==> src/rtl/alu_mul_seq.sv <==
// Shift-and-add multiplier sequencer: borrows the shared ALU (ADD/SLL/SRL) for three
// cycles per multiplier bit and returns the low WIDTH bits of opA*opB.
module alu_mul_seq #(
   parameter int unsigned WIDTH      = 32,
   parameter bit          EARLY_EXIT = 1'b1
) (
   input  logic             i_clk,
   input  logic             i_rst_n,
   input  logic             i_start,
   input  logic [WIDTH-1:0] i_opA,
   input  logic [WIDTH-1:0] i_opB,
   output logic             o_busy,
   output logic             o_done,
   output logic [WIDTH-1:0] o_result,
   output logic [WIDTH-1:0] o_alu_a,
   output logic [WIDTH-1:0] o_alu_b,
   output logic [3:0]       o_alu_ctrl,
   output logic [4:0]       o_alu_shift,
   input  logic [WIDTH-1:0] i_alu_result,
   input  logic             i_alu_zf
);

   localparam int unsigned CntW = $clog2(WIDTH);
   localparam logic [CntW-1:0] LastCnt = CntW'(WIDTH - 1);

   localparam logic [3:0] CtrlAdd = 4'b0010;
   localparam logic [3:0] CtrlSll = 4'b1000;
   localparam logic [3:0] CtrlSrl = 4'b1111;
   localparam logic [3:0] CtrlAnd = 4'b0000;

   typedef enum logic [2:0] {
      StIdle,
      StStep,
      StShl,
      StShr,
      StDone
   } state_e;

   state_e            state_q, state_d;
   logic [WIDTH-1:0]  acc_q, acc_d;
   logic [WIDTH-1:0]  mcand_q, mcand_d;
   logic [WIDTH-1:0]  mplier_q, mplier_d;
   logic [CntW-1:0]   cnt_q, cnt_d;
   logic [WIDTH-1:0]  result_q, result_d;

   always_ff @(posedge i_clk or negedge i_rst_n) begin
      if (!i_rst_n) begin
         state_q  <= StIdle;
         acc_q    <= '0;
         mcand_q  <= '0;
         mplier_q <= '0;
         cnt_q    <= '0;
         result_q <= '0;
      end else begin
         state_q  <= state_d;
         acc_q    <= acc_d;
         mcand_q  <= mcand_d;
         mplier_q <= mplier_d;
         cnt_q    <= cnt_d;
         result_q <= result_d;
      end
   end

   always_comb begin
      state_d     = state_q;
      acc_d       = acc_q;
      mcand_d     = mcand_q;
      mplier_d    = mplier_q;
      cnt_d       = cnt_q;
      result_d    = result_q;
      o_alu_a     = '0;
      o_alu_b     = '0;
      o_alu_ctrl  = CtrlAnd;
      o_alu_shift = '0;
      o_busy      = 1'b1;
      o_done      = 1'b0;

      unique case (state_q)
         StIdle: begin
            o_busy = 1'b0;
            if (i_start) begin
               acc_d    = '0;
               mcand_d  = i_opA;
               mplier_d = i_opB;
               cnt_d    = '0;
               state_d  = StStep;
            end
         end
         StStep: begin
            o_alu_a    = acc_q;
            o_alu_b    = mcand_q;
            o_alu_ctrl = CtrlAdd;
            if (mplier_q[0]) begin
               acc_d = i_alu_result;
            end
            state_d = StShl;
         end
         StShl: begin
            o_alu_b     = mcand_q;
            o_alu_ctrl  = CtrlSll;
            o_alu_shift = 5'd1;
            mcand_d     = i_alu_result;
            state_d     = StShr;
         end
         StShr: begin
            o_alu_b     = mplier_q;
            o_alu_ctrl  = CtrlSrl;
            o_alu_shift = 5'd1;
            mplier_d    = i_alu_result;
            cnt_d       = cnt_q + 1'b1;
            // zf here means no multiplier bits remain, so further steps add nothing
            if ((EARLY_EXIT && i_alu_zf) || (cnt_q == LastCnt)) begin
               result_d = acc_q;
               state_d  = StDone;
            end else begin
               state_d = StStep;
            end
         end
         StDone: begin
            o_done  = 1'b1;
            state_d = StIdle;
         end
         default: begin
            o_busy  = 1'b0;
            state_d = StIdle;
         end
      endcase
   end

   assign o_result = result_q;

endmodule
==> config.mk <==
export PLATFORM = ihp-sg13g2
export DESIGN_NAME = alu_mul_seq
export DESIGN_NICKNAME = d
export VERILOG_FILES = /design/src/rtl/alu_mul_seq.sv
export SDC_FILE = /design/constraint.sdc
export NUM_CORES = 1
export LEC_CHECK = 0
export ABC_CLOCK_PERIOD_IN_PS = 2900
export BUFFER_PORTS_ARGS = -buffer_cell sg13g2_buf_1
export CAP_MARGIN = 40
export CORE_MARGIN = 35
export CORE_UTILIZATION = 25
export CTS_CLUSTER_SIZE = 6
export DETAILED_ROUTE_END_ITERATION = 7
export GPL_TIMING_DRIVEN = 0
export PLACE_DENSITY = 0.42
export SYNTH_ARGS = -nofsm -noshare
export SYNTH_HDL_FRONTEND = slang
export SYNTH_SLANG_ARGS = --single-unit
==> constraint.sdc <==
create_clock -name i_clk -period 2.9 [get_ports i_clk]
set_input_delay 0.29 -clock i_clk [delete_from_list [all_inputs] [get_ports i_clk]]
set_output_delay 0.29 -clock i_clk [all_outputs]
set_load 0.02 [all_outputs]
; ---- Word level (Yosys, flattened, before mapping)
; Index checks and enable logic that the tools add are counted.
[word_totals]
ff_bits = 136
output_inout_bits = 107
elab_cells = 44
[classes]
n_addsub = 1
eq_ne = 7
mux = 18
n_reduce_logical = 12
[ops]
columns = operator, count
row1 = 32-bit case mux with 2 select lines, 4
row2 = 32-bit two-way mux, 5
row3 = 3-bit case mux with 4 select lines, 1
row4 = 4-bit case mux with 3 select lines, 1
row5 = 5-bit case mux with 2 select lines, 1
row6 = 3-bit by 2-bit equality test with 1-bit output (second input constant), 2
row7 = 3-bit two-way mux, 2
row8 = 2-bit AND reduction, 3
row9 = 2-bit nonzero test, 3
row10 = 5-bit by 1-bit adder with 5-bit output (second input constant), 1
row11 = 5-bit equality test (second input constant), 1
row12 = 5-bit two-way mux, 1
row13 = 2-bit != test (second input constant), 2
row14 = 2-bit OR reduction, 2
row15 = 4-bit OR reduction, 1
row16 = 3-bit by 1-bit equality test with 1-bit output (second input constant), 1
row17 = 3-bit equality test (second input constant), 1
row18 = 3-bit logical NOT, 1
row19 = 1-bit two-way mux, 3
row20 = 3-bit AND reduction, 1
row21 = 1-bit logical OR, 1

; ---- Logic depth before layout (Yosys ltp)
; Gate-level depths: netlist of the first run.
[logic_depth]
word_depth = 4
mapped_depth = 8
mapped_depth_nobuf = 4

; ---- Least setup slack after synthesis of the first run
; OpenSTA, ideal clock, no wires.
[synth_timing]
kind = reg-to-output
start = register state_q[0]
end = output port o_alu_a[0]
arrival_ns = 0.975
t_required_ns = 2.610
setup_slack_ns = 1.635
path_stages_with_launch = 7
path_cell_list = dfrbpq_1 > buf_8 > nor2b_1 > nor2b_2 > buf_8 > buf_2 > and2_1
[synth_via]
elab_chain_len = 2
[synth_rtl]
columns = element, line_no
row1 = from (decl), 39  ; state_e state_q, state_d;
row2 = from (signal assigned), 48  ; state_q <= StIdle;
row3 = from (signal assigned), 55  ; state_q <= state_d;
row4 = 3-bit by 1-bit equality test with 1-bit output, 78  ; unique case (state_q)
row5 = 32-bit two-way mux, 78
row6 = to (decl), 15  ; output logic [WIDTH-1:0] o_alu_a,
; Every way passes these cells.

; ---- Worst setup path after layout of the first run
[layout_timing]
start = register state_q[1]
end = output port o_alu_b[16]
[layout_via]
elab_chain_len = 3
word_cells_on_any_way = 5
classes_between = eq/ne (3) / mux (1) / reduce/logical (1)
[layout_rtl]
columns = element, line_no
row1 = 3-bit by 1-bit equality test with 1-bit output / 3-bit by 2-bit equality test with 1-bit output (equally long branches), 78
row2 = 2-bit OR reduction (no line), --
row3 = 32-bit case mux with 2 select lines *, 78
row4 = to (decl), 16  ; output logic [WIDTH-1:0] o_alu_b,
; Mark *: on every way between the ends. The rest lies on a longest branch, timed or not.

==> results of run 1 <==
-- routing by layer --
metal	share of wire, %	wire, µm	vias to the layer above	global-route usage (%)
Metal1	-	-	2912	-
Metal2	48	19690	2657	13.75
Metal3	51	20910	35	11.58
Metal4	0.50	205	0	0
Metal5	0	0	-	0
-- power groups by stage --
stage / logic [µW] / registers (µW) / clock network (µW)
floorplan: 2230 / 4140 / 0
global placement: 3560 / 4180 / 0
detailed placement: 3760 / 4140 / 0
CTS: 3770 / 4130 / 2400
global route: 4040 / 4200 / 2490
finish: 3650 / 4120 / 2370
-- cell type report --
class,instances,share of cell area (%)
Timing Repair Buffer,268,12.32
Clock buffer,49,9.531
Clock inverter,8,0.2759
Multi-Input combinational cell,363,27.12
Inverter,98,3.415
Tie cell,4,0.1839
Sequential cell,136,42.22
Buffer,52,4.932
-- flip-flops by register name (all words and copies together), names as in the netlist --
signal and cells:
mcand_q 32, mplier_q 32, cnt_q 5, o_result 32
state_q 3, acc_q 32
-- kinds of logic (layout without fill, tap and decap cells) --
| family | after synthesis | count (layout) | synth area share (%) |
|---|---|---|---|
| muxes | 97 | 97 | 14.35 |
| AOI/OAI and AO/OA | 108 | 108 | 9.990 |
| DFF | 136 | 136 | 54.32 |
| other | 1 | 4 | 0.05917 |
| xor gates and xnor gates | 3 | 3 | 0.3550 |
| and+or+nand+nor | 155 | 155 | 10.19 |
| buffers and inverters | 150 | 475 | 10.74 |
-- worst paths after layout --
kind | from | to | slack (ns) | cells after the start
max | state_q[1] | o_alu_b[16] | 0.28 | 13
min | i_opB[28] | mplier_q[28] | 0.09 | 3
max reg2reg | state_q[0] | acc_q[14] | 1.11 | 10
min reg2reg | acc_q[7] | acc_q[7] | 0.29 | 2
max in group asynchronous | i_rst_n | mcand_q[22] | 1.70 | 6
min in group asynchronous | i_rst_n | mplier_q[0] | 0.43 | 3
-- cell usage after synthesis --
master      n  share of area, %
nor2b_1     5              0.37
nand3b_1    1              0.10
nor3_2      1              0.13
nand2_2     1             0.089
a21o_1      4              0.41
nor2_1     38               2.2
dfrbpq_1  136                54
mux2_1     97                14
inv_1      97               4.3
tielo       1             0.059
nor2b_2     1              0.10
or2_1       1             0.074
xor2_1      1              0.12
a21oi_1     6              0.44
and2_1     33               2.4
a221oi_1   32               3.8
nor2_2      2              0.18
inv_4       1             0.089
nand2_1    68               4.0
nand2b_2    2              0.24
nand3_1     1             0.074
buf_16      4               1.5
buf_4       8              0.95
a22oi_1    32               2.8
o21ai_1    34               2.5
and4_1      1              0.12
buf_8      10               1.9
xnor2_1     2              0.24
buf_1      15              0.89
buf_2      15               1.1
-- worst max-delay path: cells and delay by family, from the launching register on --
family | cells | cell delay [ns]
buffers and inverters | 11 | 1.50
flip-flops | 1 | 0.21
AO/OA/AOI/OAI | 1 | 0.13
AND/OR/NAND/NOR | 1 | 0.11
-- stage by stage --
step	setup slack (ns)	hold WS [ns]	instances
2_1_floorplan	1.635	0.2709	653
3_3_place_gp	-1.284	0.2859	855
3_5_place_dp	0.6361	0.2896	921
4_1_cts	0.2233	0.05319	978
5_1_grt	0.07013	0.06366	978
6_report	0.2822	0.09390	978
==> impl_metrics.toml, run 1 <==
[synthesis]
yosysWarningCount = 1
ys_ff_latch = 136
seq_area_frac_synth_pct = 54.32
synth.cell_area_um2 = 12270
post_synth.cell_area_avg_um2 = 18.87
syn-instance-count = 650
ys_types = 30

[final_layout]
final_nets = 1072
utilization_pct = 33.10
final_common_cell = "buf_1"
area_growth_pct = 28.65
diodes = 0
final_cell_mix = "buf_1 (283), dfrbpq_1 (136), inv_1 (105), mux2_1 (97), nand2_1 (68)"
drive_gt1_share_pct = 9.611
multi_input_area_um2 = 4280
design_area_um2 = 15780
regArea_um2 = 6662
fillers = 3142

[grt]
antenna_found_initial = 0
grt_max_degree = 17
grt_usage_pct = 6.292
first_global_vias = 6296
grt-ovfl-total = 0
grt_pass1_wl_um = 56480

[clock_network]
cts.sinks = 136
numCtsBuffers = 49
cts_setup_buffers = 0
cts_resized = 0
path_clk_slew_ns = 0.03
h-tree-depth = 5
cts_tree = "done"
cts_buffer_depth = 3
holdBufCountCts = 0
clock-root-buffer = "buf_8"
clk_latency_ns = 0.37

[job]
maxCapViolations = 0

[floorplan]
start_util_pct = 25.73
n_tap_cell = 0
io_pins = 207
rows = 57
dieArea_um2 = 84980
coreArea_um2 = 47680
dieWidth_um = 291.5
dieHeight_um = 291.5

[power]
pwr-share-seq_pct = 40.6
p_total_uw = 10150
powerDensity_nw_per_um2 = 642.9
p_leak_uw = 2.084
switching_share_pct = 31.37
switchingPower_uw = 3182
p_comb_share_pct = 36.0
internal_power_uw = 6962
clkPwrFrac_pct = 23.4
max-vdd-ir-drop_mv = 4.111

[setup_path]
worstPathMaxFanout = 8
critPathCaptureType = "output pin"
cp_cell_sequence = "buf_16 -> buf_1 -> nand3b_1 -> buf_1 -> buf_4 -> buf_1 -> inv_4 -> buf_1 -> buf_2 -> buf_1 -> a22oi_1 -> inv_1 -> buf_1"
cpMostUsedCell = "buf_1"
critical_path_class = "flip-flop to output pin"
critical-path-slowest-cell = "buf_1"
startpoint_type = "flip-flop"
crit_arrival_ns = 2.33
required_ns = 2.61
max_stage_delay_ns = 0.24

[status]
status = "complete, but fails checks"
violations = "max-fanout violations"

[sta]
drv_slew = 0
final-setup-viol-count = 0
layout_min_cycle_time_ns = 2.618
grt_setup_unrepaired = "false"
max_freq_mhz = 382.0
tightestPinTransition_ns = 0.3455
hold_viol_final = 0
min_period_over_period_pct = 90.27
drv_fanout = 1
final.setup.tns_ns = 0
maxSlewHeadroom_pct = 86.22
finClkSkew_ns = 0.005855

[placement]
dpl_cell_area_um2 = 14230
dpl.hpwl_um = 33350
port_buffers = 202
gp_congestion = 0.5786

[detailed_routing]
vias_per_cell = 5.730
wl_um = 40810
drc = 0
wl_per_cell_um = 41.72
drt_iter0_markers = 226
first_pass_iters = 4
ant_nets = 0
vias = 5604

[worst_hold_path]
min_path_type = "input port to flip-flop"
Note: power is estimated with default switching activity, not from simulation.
==> inputs of run 2 (changes only) <==
--- a/config.mk
+++ b/config.mk
@@ -9,11 +9,11 @@
 export BUFFER_PORTS_ARGS = -buffer_cell sg13g2_buf_1
 export CAP_MARGIN = 40
 export CORE_MARGIN = 35
-export CORE_UTILIZATION = 25
+export CORE_UTILIZATION = 40
 export CTS_CLUSTER_SIZE = 6
 export DETAILED_ROUTE_END_ITERATION = 7
 export GPL_TIMING_DRIVEN = 0
-export PLACE_DENSITY = 0.42
+export PLACE_DENSITY = 0.62
 export SYNTH_ARGS = -nofsm -noshare
 export SYNTH_HDL_FRONTEND = slang
 export SYNTH_SLANG_ARGS = --single-unit
==> run 2 against run 1 <==
The run still ends with max-fanout violations unresolved. Clock power is essentially flat. Clock-buffer cell count is the same. Critical path depth is the same. Highest routed layer unchanged. Clock skew grew 0.0064 ns. Sequential share of layout area is essentially flat. Register-to-register slack gained 0.06 ns. Core utilization grew 20 points. Largest power group unchanged.
==> impl_metrics.toml, run 2 (synthesis results as in run 1) <==
[status]
status = "complete, but fails checks"
violations = "max-fanout violations"

[final_layout]
area_growth_pct = 28.77
utilization_pct = 53.15
final_nets = 1074
regArea_um2 = 6662
diodes = 0
fillers = 1669
drive_gt1_share_pct = 9.592
final_common_cell = "buf_1"
multi_input_area_um2 = 4280
final_cell_mix = "buf_1 (285), dfrbpq_1 (136), inv_1 (105), mux2_1 (97), nand2_1 (68)"

[power]
p_comb_share_pct = 35.5
switching_share_pct = 30.45
clkPwrFrac_pct = 23.4
switchingPower_uw = 3048
p_leak_uw = 0.9792
max-vdd-ir-drop_mv = 6.716
internal_power_uw = 6960
powerDensity_nw_per_um2 = 633.7
pwr-share-seq_pct = 41.1

[clock_network]
clock-root-buffer = "buf_8"
cts.sinks = 136
cts_setup_buffers = 0
clk_latency_ns = 0.38
cts_buffer_depth = 3
numCtsBuffers = 49
path_clk_slew_ns = 0.03
holdBufCountCts = 0
cts_resized = 0
cts_tree = "done"
h-tree-depth = 5

[grt]
first_global_vias = 5953
grt_usage_pct = 7.750
grt_pass1_wl_um = 50670
grt_max_degree = 17
grt-ovfl-total = 0
antenna_found_initial = 0

[setup_path]
r2r_start = "state_q[0]"
startpoint = "state_q[1]"
required_ns = 2.61
critical-path-slowest-cell = "dfrbpq_1"
max_stage_delay_ns = 0.21
critical_path_class = "flip-flop to output pin"
critPathCaptureType = "output pin"
crit_arrival_ns = 2.24
startpoint_type = "flip-flop"
cp_cell_sequence = "buf_16 -> buf_1 -> nand3b_1 -> buf_1 -> buf_4 -> buf_1 -> inv_4 -> buf_1 -> buf_2 -> buf_1 -> a22oi_1 -> inv_1 -> buf_1"
cpMostUsedCell = "buf_1"
worstPathMaxFanout = 8

[placement]
gp_congestion = 0.5709
dpl.hpwl_um = 29350
port_buffers = 202

[sta]
final-setup-viol-count = 0
hold_viol_final = 0
max_freq_mhz = 395.6
maxSlewHeadroom_pct = 86.36
min_period_over_period_pct = 87.16
layout_min_cycle_time_ns = 2.528
tightestPinTransition_ns = 0.3419
drv_fanout = 1
final.setup.tns_ns = 0
finClkSkew_ns = 0.01226
drv_slew = 0
grt_setup_unrepaired = "false"
holdWs_ns = 0.08176

[detailed_routing]
drc = 0
drt_iter0_markers = 235
vias = 5665
ant_nets = 0
wl_um = 35590
first_pass_iters = 4
vias_per_cell = 5.781
wl_per_cell_um = 36.31

[floorplan]
coreArea_um2 = 29720
io_pins = 207
start_util_pct = 41.28
dieWidth_um = 245.1
dieHeight_um = 245.1
rows = 45
dieArea_um2 = 60080
n_tap_cell = 0

[job]
maxCapViolations = 0

[worst_hold_path]
min_path_type = "input port to flip-flop"
hp-start = "i_opB[17]"
## run 2: final cells by class
type                    instances  share of cell area (%)
tie cells                       4                  0.1838
flip-flops and latches        136                   42.18
inverters                      98                   3.411
multi-input cells             363                   27.10
plain buffers                  52                   4.928
clock inverters                 8                  0.2757
repair buffers                270                   12.41
clock buffers                  49                   9.522
## run 2: final timing paths
check	endpoint	slack (ns)	depth (start not counted)
min in group asynchronous	state_q[1]	0.49	3
max in group asynchronous	mplier_q[7]	1.91	5
max reg2reg	acc_q[19]	1.17	10
min	mplier_q[17]	0.08	3
max	o_alu_b[21]	0.37	13
min reg2reg	acc_q[20]	0.29	2
## run 2: stage by stage
stage                     worst slack, ns  total power [µW]  cells  instance area (µm²)
after floorplan                     1.635              6372    653                12290
after global placement            -0.9510              7568    855                13760
after detailed placement           0.7467              7746    923                14250
after CTS                          0.3261             10090    980                15800
after global routing               0.1978             10540    980                15800
final                              0.3723             10010    980                15800
## run 2: power by group through the flow
| stage | Sequential [µW] | Combinational (µW) | Clock [µW] |
|---|---|---|---|
| after detailed placement | 4130 | 3610 | 0 |
| after global routing | 4190 | 3900 | 2450 |
| after global placement | 4150 | 3420 | 0 |
| after CTS | 4120 | 3630 | 2350 |
| after floorplan | 4140 | 2230 | 0 |
| final | 4110 | 3560 | 2340 |
## run 2: critical path: cells and delay by family, from the launching register on
family / cells / cell delay (ns)
AOI/OAI and AO/OA: 1 / 0.12
buffers and inverters: 11 / 1.40
DFF: 1 / 0.21
and+or+nand+nor: 1 / 0.11
## run 2: metal layers
| layer | share of wire, % | wire length (µm) | GRT usage, % | vias to the layer above |
|---|---|---|---|---|
| Metal4 | 1.7 | 600 | 0.04917 | 0 |
| Metal3 | 45 | 15970 | 12.45 | 78 |
| Metal1 | - | - | - | 2927 |
| Metal5 | 0 | 0 | 0 | - |
| Metal2 | 53 | 19010 | 19.18 | 2660 |
==> inputs of run 3 (changes only) <==
--- a/config.mk
+++ b/config.mk
@@ -10,6 +10,7 @@
 export CAP_MARGIN = 40
 export CORE_MARGIN = 35
 export CORE_UTILIZATION = 40
+export CTS_BUF_LIST = sg13g2_buf_2 sg13g2_buf_4 sg13g2_buf_8
 export CTS_CLUSTER_SIZE = 6
 export DETAILED_ROUTE_END_ITERATION = 7
 export GPL_TIMING_DRIVEN = 0
==> run 3 against run 2 <==
The flow still finishes with violations (max-fanout violations). Fmax grew 3.0%. Routed wire length is 0.39% lower. Core utilization is 1.2 points lower. Critical path type unchanged. Die area unchanged. Power shrank 4.6%. Hold slack gained 0.074 ns. Largest cell class unchanged. Highest routed layer unchanged.
==> impl_metrics.toml, run 3 (synthesis results as in run 1) <==
[floorplan]
n_tap_cell = 0
dieHeight_um = 245.1
dieWidth_um = 245.1
io_pins = 207
dieArea_um2 = 60080
coreArea_um2 = 29720
rows = 45
start_util_pct = 41.28

[power]
p_leak_uw = 0.9867
powerDensity_nw_per_um2 = 618.2
max-vdd-ir-drop_mv = 6.533
p_total_uw = 9550

[setup_path]
startpoint_type = "flip-flop"
critical_path_class = "flip-flop to output pin"
required_ns = 2.61
worstPathMaxFanout = 8
critPathCaptureType = "output pin"
r2r_slack_ns = 1.13
crit_arrival_ns = 2.17

[placement]
dpl_cell_area_um2 = 14250
dp_slack_ns = 0.7467
gp_congestion = 0.5709
port_buffers = 202
dpl.hpwl_um = 29350

[grt]
grt_busiest_layer = "Metal2"
grt_usage_pct = 7.724
grt-ovfl-total = 0
use_metal2_pct = 18.95
grt_use_metal3_pct = 12.53
antenna_found_initial = 0
grt_use_metal4_pct = 0.04917
first_global_vias = 5964
grt_pass1_wl_um = 50590
grt_max_degree = 17

[sta]
grt_setup_unrepaired = "false"
finClkSkew_ns = 0.007656
holdWs_ns = 0.1561
drv_slew = 0
layout_min_cycle_time_ns = 2.455
hold_viol_final = 0
min_period_over_period_pct = 84.66
maxSlewHeadroom_pct = 86.48
finalWorstSetupSlack_ns = 0.4448
max_freq_mhz = 407.3
tightestPinTransition_ns = 0.3389
final-setup-viol-count = 0
drv_fanout = 1

[clock_network]
clock-root-buffer = "buf_8"
h-tree-depth = 5
clk_latency_ns = 0.30
cts_tree = "done"
cts_setup_buffers = 0
cts_buffer_depth = 3
cts.sinks = 136
cts_resized = 0
path_clk_slew_ns = 0.03
numCtsBuffers = 49
holdBufCountCts = 0

[job]
maxCapViolations = 0

[final_layout]
diodes = 0
drive_gt1_share_pct = 9.592
area_growth_pct = 25.93
final_nets = 1074
design_area_um2 = 15450
final_cell_mix = "buf_1 (285), dfrbpq_1 (136), inv_1 (105), mux2_1 (97), nand2_1 (68)"
utilization_pct = 51.98
final_common_cell = "buf_1"

[detailed_routing]
wl_um = 35450
wl_per_cell_um = 36.17
drt_iter0_markers = 249
ant_nets = 0
vias = 5618
first_pass_iters = 4
drc = 0
vias_per_cell = 5.733

[status]
status = "complete, but fails checks"
violations = "max-fanout violations"

[worst_hold_path]
min_path_type = "input port to flip-flop"
## run 3: through the flow
stage               TNS [ns]  instances
detailed placement         0        923
global route               0        980
global placement     -123.51        855
floorplan                  0        653
finish                     0        980
CTS                        0        980
## run 3: layer usage
| layer | vias up | routed length (µm) |
|---|---|---|
| Metal4 | 0 | 489 |
| Metal2 | 2613 | 19010 |
| Metal1 | 2930 | - |
| Metal3 | 75 | 15950 |
| Metal5 | - | 0 |
## run 3: cell type report
type / instances / area [µm²]
fillers: 1709 / 14270
plain buffers: 52 / 778.4
repair buffers: 270 / 1960
flip-flops and latches: 136 / 6662
inverters: 98 / 538.9
tie cells: 4 / 29.03
multi-input cells: 363 / 4280
clock buffers: 49 / 1156
clock inverters: 8 / 43.55
## run 3: worst max-delay path, cell delays in order, from the launching register on
cell      delay [ns]
dfrbpq_1        0.21
buf_16          0.09
buf_1           0.17
nand3b_1        0.11
buf_1           0.09
buf_4           0.08
buf_1           0.18
inv_4           0.05
buf_1           0.20
buf_2           0.16
buf_1           0.21
a22oi_1         0.12
inv_1           0.04
buf_1           0.15
## run 3: final timing paths
kind,start,to,depth (start not counted)
worst max register to register,state_q[0],acc_q[14],10
worst min register to register,acc_q[20],acc_q[20],2
min in group asynchronous,i_rst_n,o_result[1],3
worst min-delay path,i_opB[17],mplier_q[17],3
max in group asynchronous,i_rst_n,mplier_q[7],5
worst max-delay path,state_q[1],o_alu_b[5],13
## run 3: power by group
group	total, µW	switching, µW	internal [µW]
Sequential	4110	325	3790
Clock	1870	631	1240
Combinational	3560	2030	1530
Total	9550	2990	6560
